## config.mk

```make
export PLATFORM = asap7
export DESIGN_NAME = counter
export DESIGN_NICKNAME = d
export VERILOG_FILES = /design/src/rtl/counter.sv
export SDC_FILE = /design/constraint.sdc
export NUM_CORES = 1
export LEC_CHECK = 0
export ABC_AREA = 1
export ABC_CLOCK_PERIOD_IN_PS = 460
export BUFFER_PORTS_ARGS = -buffer_cell BUFx2_ASAP7_75t_R
export CAP_MARGIN = 20
export CELL_PAD_IN_SITES_DETAIL_PLACEMENT = 1
export CELL_PAD_IN_SITES_GLOBAL_PLACEMENT = 1
export CORE_AREA = 1 1 5.1 5.3
export CORNER = TC
export DETAILED_ROUTE_END_ITERATION = 16
export DIE_AREA = 0 0 6.1 6.3
export PLACE_DENSITY_LB_ADDON = 0.1
export SLEW_MARGIN = 10
export SYNTH_ARGS = -nofsm -noshare
export SYNTH_HDL_FRONTEND = slang
export SYNTH_SLANG_ARGS = --single-unit
```

## constraint.sdc

```tcl
# times in ps, capacitances in fF
create_clock -name clk -period 460 [get_ports clk]
set_input_delay 69 -clock clk [delete_from_list [all_inputs] [get_ports clk]]
set_output_delay 69 -clock clk [all_outputs]
set_load 1 [all_outputs]
```

## src/rtl/counter.sv

```systemverilog
// Free-running modulo up-counter with asynchronous active-low reset.
// Optional `COUNTER_RST_SYNC_EN adds a 2-flop reset-release synchronizer.
module counter #(
  parameter int unsigned      WIDTH       = 4,
  parameter longint unsigned  MODULUS     = 64'd1 << WIDTH,
  parameter int unsigned      STEP        = 1,
  parameter int unsigned      RESET_VALUE = 0
) (
  input  logic             clk,
  input  logic             reset,
  output logic [WIDTH-1:0] count
);

  localparam logic [WIDTH:0]   ModW   = MODULUS[WIDTH:0];
  localparam logic [WIDTH:0]   StepW  = (WIDTH + 1)'(STEP);
  localparam logic [WIDTH-1:0] RstVal = WIDTH'(RESET_VALUE);

  logic [WIDTH-1:0] count_q, count_d;
  logic [WIDTH:0]   sum;
  logic             run;

  // One extra bit so count + STEP can never overflow silently before the wrap compare.
  always_comb begin
    sum = {1'b0, count_q} + StepW;
    if (sum >= ModW) begin
      count_d = WIDTH'(sum - ModW);
    end else begin
      count_d = sum[WIDTH-1:0];
    end
  end

`ifdef COUNTER_RST_SYNC_EN
  logic [1:0] rst_sync_q;

  // Assertion is asynchronous; release ripples through two flops before counting starts.
  always_ff @(posedge clk or negedge reset) begin
    if (!reset) begin
      rst_sync_q <= 2'b00;
    end else begin
      rst_sync_q <= {rst_sync_q[0], 1'b1};
    end
  end

  assign run = rst_sync_q[1];
`else
  assign run = 1'b1;
`endif

  always_ff @(posedge clk or negedge reset) begin
    if (!reset) begin
      count_q <= RstVal;
    end else if (run) begin
      count_q <= count_d;
    end
  end

  assign count = count_q;

endmodule

```

==> results of run 1 <==
-- kinds of logic after synthesis --
kind of cell	synth area share
xor gates and xnor gates	0.121
and+or+nand+nor	0.174
DFF	0.547
AOI/OAI and AO/OA	0.0421
buffers and inverters	0.100
other	0.0158
-- cell usage in the layout, fill, tap and decap left out --
master	netlist	final
NAND2x1	1	1
INVx3	1	1
BUFx2	0	8
DFFASRHQNx1	4	4
NAND2x2	1	1
XOR2x1	1	1
XOR2x2	1	1
INVx2	2	2
OAI21x1	1	1
NOR2x1	1	1
TIEHIx1	1	4
NAND3x1	1	1
INVx4	1	1
-- power by group --
group | total [mW] | switching [mW] | leakage [nW] | internal [mW]
registers | 0.00675 | 0 | 0.653 | 0.00675
logic | 0.000538 | 0.000419 | 2.22 | 0.000116
clock network | 0.0103 | 0.00374 | 0.205 | 0.00654
-- through the flow --
step           instance area [sq um]   util  std cells
2_1_floorplan                   2.90      -         19
3_3_place_gp                    4.14  0.252         54
3_5_place_dp                    4.14  0.252         54
4_1_cts                         4.36  0.266         57
5_1_grt                         4.36  0.266         57
6_report                        4.36  0.266         57
-- metal layers --
layer	vias to the layer above	share of wire	track usage	routed length [um]
M1	62	-	-	-
M2	88	0.34	0.0298	14
M3	8	0.46	0.0269	19
M4	6	0.15	0.0183	6
M5	0	0.024	0.0163	1
M6	0	0	0	0
M7	-	0	0	0
-- worst max-delay path by stage --
stage | startpoint | to | slack (ps) | depth (start not counted)
floorplan | count[0] | count[0] | 303 | 1
global placement | count[0] | count[0] | 282 | 2
detailed placement | count[0] | count[0] | 280 | 2
CTS | count[0] | count[0] | 243 | 2
global route | count[0] | count[0] | 238 | 2
finish | count[0] | count[0] | 244 | 2
-- area by class of cell --
cell class,count,area [sq um],share of cell area
flip-flops and latches,4,1.52,0.348
multi-input cells,7,0.933,0.214
well taps,30,0.875,0.201
repair buffers,5,0.365,0.0836
inverters,4,0.277,0.0635
clock buffers,3,0.219,0.0502
tie cells,4,0.175,0.0401
==> results.yml, run 1 <==
status:
  status: "finished clean"
timing:
  whs_ps: 27.3
  max_slew.worst_pin.slew_ps: 56.9
  final_max_slew_viol_count: 0
  setup_slack_ps: 244
  tns_ps: 0
  rsz0062_at_grt: "no"
  period_minus_slack_ps: 216
  period_share: 0.469
  finalHoldViolations: 0
  max_slew_margin: 0.822
  finClkSkew_ps: 1.17
  clock.fmax_ghz: 4.64
  setup_viol: 0
min_path:
  hp-class: "primary input to asynchronous set/reset pin"
critical_path:
  arrival_ps: 147
  crit_slowest_cell: "DFFASRHQNx1"
  critPathBufInv: 2
  worstReg2RegEnd: "count[3]"
  r2r_slack_ps: 297
  critPathKind: "register to primary output"
  required_ps: 391
  cp_top_family: "flip-flops"
  cp_max_fo: 4
  start_kind: "register"
  ff2ff_path_depth: 3
  cpPeakStageDelay_ps: 77
  endpoint_kind: "primary output"
  crit_path_cell_trace: "INVx3 -> BUFx2"
  reg2reg_from: "count[0]"
synth:
  syn_area_per_cell_sq_um: 0.173
  synthCells: 16
  ys_warn_count: 1
  synth_ff_type: "DFFASRHQNx1"
  yosysMostFrequentCell: "DFFASRHQNx1"
  synth_top_cells_by_area: "DFFASRHQNx1 (55%), XOR2x1 (6.3%), NAND3x1 (5.8%)"
  ys_types: 12
  ys_ff_latch: 4
  seq_area_frac_synth: 0.547
  synth_commonest_cells: "DFFASRHQNx1 (4), INVx2 (2)"
  synth_top_area_share: 0.547
  async_flop_share: 1.00
  netlist_area_sq_um: 2.77
  synth_top_cell_by_area: "DFFASRHQNx1"
clock_tree:
  hold_buffers: 0
  cts_setup_buffers: 0
  clock_latency_ps: 34
  cts_resized: 0
  cts-root-buf: "BUFx2"
  cts_tree: "built"
  cts.clk_slew.worst_paths_ps: 9
  htreeDepth: 1
  cts_sinks: 4
  clock_path_buffers: 2
  cts_made_buffers: 3
floorplanning:
  rows: 15
  initial_utilization: 0.169
  io_pins: 6
  core_area_sq_um: 16.4
  die_h_um: 6.30
  die_area_sq_um: 38.4
  die_w_um: 6.10
global_route:
  grt.total_usage: 0.0179
  grt_max_degree: 5
  grt_overflow: 0
  grt_pass1_vias: 197
  grt_pass1_wl_um: 76
route:
  wl_per_cell_um: 0.719
  drt_pass1_iterations: 1
  via_count: 164
  wirelength_um: 41
  drc_errors: 0
  ant_nets: 0
  viasPerCell: 2.88
  drtIter0Drc: 0
layout:
  layout-drive-gt1-share: 0.519
  diodes: 0
  fill_cells: 92
  syn_to_final_growth_pct: 57.4
  fin_nets: 31
  largest_reg_flops: 4
placement:
  place_hpwl_um: 37.2
  dp_slack_ps: 280
  gp_congestion: 0.457
  io_buffers: 5
power:
  p_leak_nw: 3.08
  power_density_nw_per_um2: 4030
  power_mw: 0.0176
  ir_drop_uv: 345
flow_run:
  maxCapViolCount: 0
Power figures use the tool's default switching activity.
==> run 2, diff against run 1 <==
Settings changed: ABC_CLOCK_PERIOD_IN_PS 460 to 190.
Clock period 460 ps to 190 ps, I/O delays scaled along.
==> run 2 against run 1 <==
  * Flip-flop and latch count unchanged
  * Die area unchanged
  * Combinational power increased to 3.0 times the previous value
  * Clock-buffer cell count unchanged
  * Non-clock buffer count increased by 1
  * Utilization increased by 0.44 points
  * Global-route usage decreased by 0.096 points
  * Sequential share of layout area decreased by 0.57 points
  * Via count increased by 3.7%
  * Register-to-register slack got worse by 270 ps
  * Critical path type unchanged
  * Critical endpoint unchanged
  * Largest power group unchanged
==> results.yml, run 2 (synthesis results as in run 1) <==
floorplanning:
  io_pins: 6
  core_area_sq_um: 16.4
  rows: 15
  die_w_um: 6.10
  die_h_um: 6.30
  initial_utilization: 0.169
  die_area_sq_um: 38.4
power:
  power.internal_mw: 0.0327
  power_mw: 0.0428
  clkPwrFrac: 0.580
  p_leak_nw: 3.14
  pwr-share-seq: 0.382
  netSwitchingFraction: 0.236
  ir_drop_uv: 869
  combPwrFrac: 0.038
  p_sw_mw: 0.0101
  power_density_nw_per_um2: 9660
clock_tree:
  cts_setup_buffers: 0
  cts-root-buf: "BUFx2"
  clock_latency_ps: 34
  cts_sinks: 4
  cts_tree: "built"
  clock_path_buffers: 2
  cts.clk_slew.worst_paths_ps: 9
  htreeDepth: 1
  cts_made_buffers: 3
timing:
  final_max_slew_viol_count: 0
  setup_viol: 0
  rsz0062_at_grt: "no"
  clock.fmax_ghz: 5.72
  period_share: 0.921
  max_slew_margin: 0.822
  tns_ps: 0
  setup_slack_ps: 15.0
  max_slew.worst_pin.slew_ps: 56.8
  finClkSkew_ps: 1.09
  finalHoldViolations: 0
  whs_ps: 2.11
  period_minus_slack_ps: 175
route:
  viasPerCell: 2.93
  drc_errors: 0
  drtIter0Drc: 0
  ant_nets: 0
  wirelength_um: 40
  drt_pass1_iterations: 1
  via_count: 170
  wl_per_cell_um: 0.690
critical_path:
  cpPeakStageDelay_ps: 77
  required_ps: 162
  reg2reg_from: "count[0]"
  crit_path_cell_trace: "INVx3 -> BUFx2"
  crit_slowest_cell: "DFFASRHQNx1"
  ff2ff_path_depth: 3
  critPathBufInv: 2
  cp_top_family: "flip-flops"
  arrival_ps: 146
  endpoint_kind: "primary output"
  cp_max_fo: 4
  critPathKind: "register to primary output"
  crit_start: "count[0]"
  start_kind: "register"
  cp.depth: 2
global_route:
  grt_overflow: 0
  grt_max_degree: 5
  grt_pass1_vias: 187
  grt.total_usage: 0.0169
  grt_pass1_wl_um: 67
flow_run:
  maxCapViolCount: 0
layout:
  final_cell_mix: "BUFx2 (9), DFFASRHQNx1 (4), TIEHIx1 (4)"
  diodes: 0
  syn_to_final_growth_pct: 60.0
  largest_reg_flops: 4
  fin_nets: 32
  layout_commonest_cell: "BUFx2"
  layout-drive-gt1-share: 0.536
  final_util: 0.270
placement:
  gp_congestion: 0.457
  io_buffers: 5
  place_hpwl_um: 37.8
  dp_slack_ps: 26.7
min_path:
  hp-class: "primary input to asynchronous set/reset pin"
status:
  status: "finished clean"
-- run 2: through the flow --
step	area [sq um]	std cells
after floorplan	2.90	19
after global placement	4.14	54
after detailed placement	4.14	54
after CTS	4.43	58
after global routing	4.43	58
final	4.43	58
-- run 2: power by group through the flow --
stage	Combinational (mW)	Sequential, mW	Clock, mW
detailed placement	0.00128	0.0166	0
floorplan	0.000558	0.0166	0
global route	0.00178	0.0163	0.0262
global placement	0.00128	0.0166	0
CTS	0.00163	0.0163	0.0254
finish	0.00163	0.0163	0.0248
-- run 2: cell type report --
class	instances	area, sq um
Fill cell	100	12.0
Inverter	4	0.277
Tap cell	30	0.875
Tie cell	4	0.175
Timing Repair Buffer	6	0.437
Clock buffer	3	0.219
Sequential cell	4	1.52
Multi-Input combinational cell	7	0.933
-- run 2: repair_timing --
action | in CTS | in global routing
hold endpoints to repair | 4 | 0
hold buffers | 1 | 0
gates resized for setup | 0 | 0
-- run 2: worst register-to-register path: cells and delay by family, from the launching register on --
kind	cells	stage delay, ps
AND/OR/NAND/NOR	3	66
flip-flops	1	77
-- run 2: routing by layer --
layer	vias up	routed length, um	track usage	part of all wire
M7	-	0	0	0
M6	0	0	0	0
M5	0	3	0.0207	0.075
M4	7	3	0.0126	0.075
M3	9	18	0.0285	0.45
M2	90	14	0.0237	0.35
M1	64	-	-	-
-- run 2: final timing paths --
check / endpoint / slack, ps
hold / removal: count[0] / 2
setup reg to reg: count[3] / 28
hold reg to reg: count[0] / 64
min in group clk: count[0] / 64
max in group asynchronous: count[2] / 173
setup / recovery: count[0] / 15
==> run 3, diff against run 2 <==
Settings changed: ABC_CLOCK_PERIOD_IN_PS 190 to 210, CTS_BUF_LIST set to BUFx16f_ASAP7_75t_R.
Clock period 190 ps to 210 ps, I/O delays scaled along.
==> run 3 against run 2 <==
  * Final cell count stayed put
  * Highest routed layer unchanged
  * Sequential power is 9% lower
  * Die area stayed put
  * Largest power group unchanged
  * Critical path type unchanged
  * Via count is 1.2% higher
  * Global-route usage is 0.12 points higher
==> results.yml, run 3 (synthesis results as in run 1) <==
status:
  status: "finished clean"
critical_path:
  endpoint_kind: "primary output"
  crit_start: "count[0]"
  critPathKind: "register to primary output"
  crit_path_cell_trace: "INVx3 -> BUFx2"
  start_kind: "register"
  reg2reg_from: "count[0]"
  ff2ff_path_depth: 3
  worstReg2RegEnd: "count[3]"
  required_ps: 179
  r2r_slack_ps: 49
  arrival_ps: 145
  cpPeakStageDelay_ps: 76
  cp_max_fo: 4
  crit_slowest_cell: "DFFASRHQNx1"
  crit_end: "count[0]"
min_path:
  hp-class: "primary input to asynchronous set/reset pin"
layout:
  syn_to_final_growth_pct: 86.9
  final_util: 0.316
  final_cells: 58
  layout_commonest_cell: "BUFx2"
  layout-drive-gt1-share: 0.536
  largest_reg_flops: 4
  diodes: 0
  fin_nets: 32
  fill_cells: 98
  final_cell_mix: "BUFx2 (6), DFFASRHQNx1 (4), TIEHIx1 (4)"
timing:
  rsz0062_at_grt: "no"
  period_share: 0.842
  max_slew_margin: 0.823
  max_slew.worst_pin.slew_ps: 56.8
  setup_slack_ps: 33.1
  finalHoldViolations: 0
  tns_ps: 0
  clock.fmax_ghz: 5.65
  setup_viol: 0
  period_minus_slack_ps: 177
  whs_ps: 6.17
  final_max_slew_viol_count: 0
  finClkSkew_ps: 0.620
route:
  dr_wl_m3_um: 18
  wl_m4_um: 4
  drtIter0Drc: 0
  ant_nets: 0
  wirelength_um: 41
  wl_m2_um: 15
  drt_pass1_iterations: 1
  drc_errors: 0
  via_count: 172
  viasPerCell: 2.97
  wl_per_cell_um: 0.707
placement:
  gp_congestion: 0.457
  place_hpwl_um: 37.8
  io_buffers: 5
  dp.cells: 54
  dp_slack_ps: 46.7
power:
  p_leak_nw: 4.47
  power_density_nw_per_um2: 25400
  ir_drop_uv: 3900
global_route:
  grt_busiest_layer: "M3"
  grt.total_usage: 0.0181
  grt_overflow: 0
  grt_max_degree: 5
  grt_pass1_wl_um: 69
  grt_util_m2: 0.0237
  grt_pass1_vias: 190
  use_m3: 0.0285
  m4_usage: 0.0195
floorplanning:
  rows: 15
  initial_utilization: 0.169
  die_area_sq_um: 38.4
  die_h_um: 6.30
  io_pins: 6
  die_w_um: 6.10
  core_area_sq_um: 16.4
clock_tree:
  cts_made_buffers: 3
  htreeDepth: 1
  cts_sinks: 4
  clock_latency_ps: 33
  cts.clk_slew.worst_paths_ps: 6
  cts_tree: "built"
  clock_path_buffers: 2
  cts_setup_buffers: 0
  cts-root-buf: "BUFx16f"
flow_run:
  maxCapViolCount: 0
[run 3: worst min path at each step]
stage / endpoint / startpoint / cells after the start / slack (ps)
finish: count[3] / reset / 2 / 6
global route: count[0] / reset / 2 / 7
CTS: count[0] / reset / 2 / 6
detailed placement: count[2] / reset / 1 / 26
global placement: count[3] / reset / 1 / 26
floorplan: count[0] / reset / 0 / 10
[run 3: repair_timing]
item,in CTS,in global routing
hold buffers,1,0
hold endpoints to repair,4,0
resized for setup,0,0
[run 3: cell type report]
type	count	area, sq um	share of cell area
Timing Repair Buffer	6	0.437	0.0845
Multi-Input combinational cell	7	0.933	0.180
Clock buffer	3	0.962	0.186
Tap cell	30	0.875	0.169
Tie cell	4	0.175	0.0338
Sequential cell	4	1.52	0.293
Inverter	4	0.277	0.0535
[run 3: metrics by stage]
step / power [mW] / cell area, sq um
3_5_place_dp: 0.0161 / 4.14
3_3_place_gp: 0.0161 / 4.14
6_report: 0.131 / 5.18
2_1_floorplan: 0.0155 / 2.90
4_1_cts: 0.132 / 5.18
5_1_grt: 0.133 / 5.18
[run 3: routing by layer]
layer  share of wire  up-vias
M1                 -       64
M2              0.37       92
M3              0.44        9
M4             0.098        7
M5             0.073        0
M6                 0        0
M7                 0        -
[run 3: report_power, final]
part           internal [mW]  total (mW)  switching [mW]
Combinational       0.000490     0.00148        0.000986
Clock                 0.0981       0.115          0.0169
Sequential            0.0148      0.0148               0
[run 3: critical path, delay by kind of cell (launching register included)]
kind | cells | cell delay, ps
buffers and inverters | 2 | 35
DFF | 1 | 76
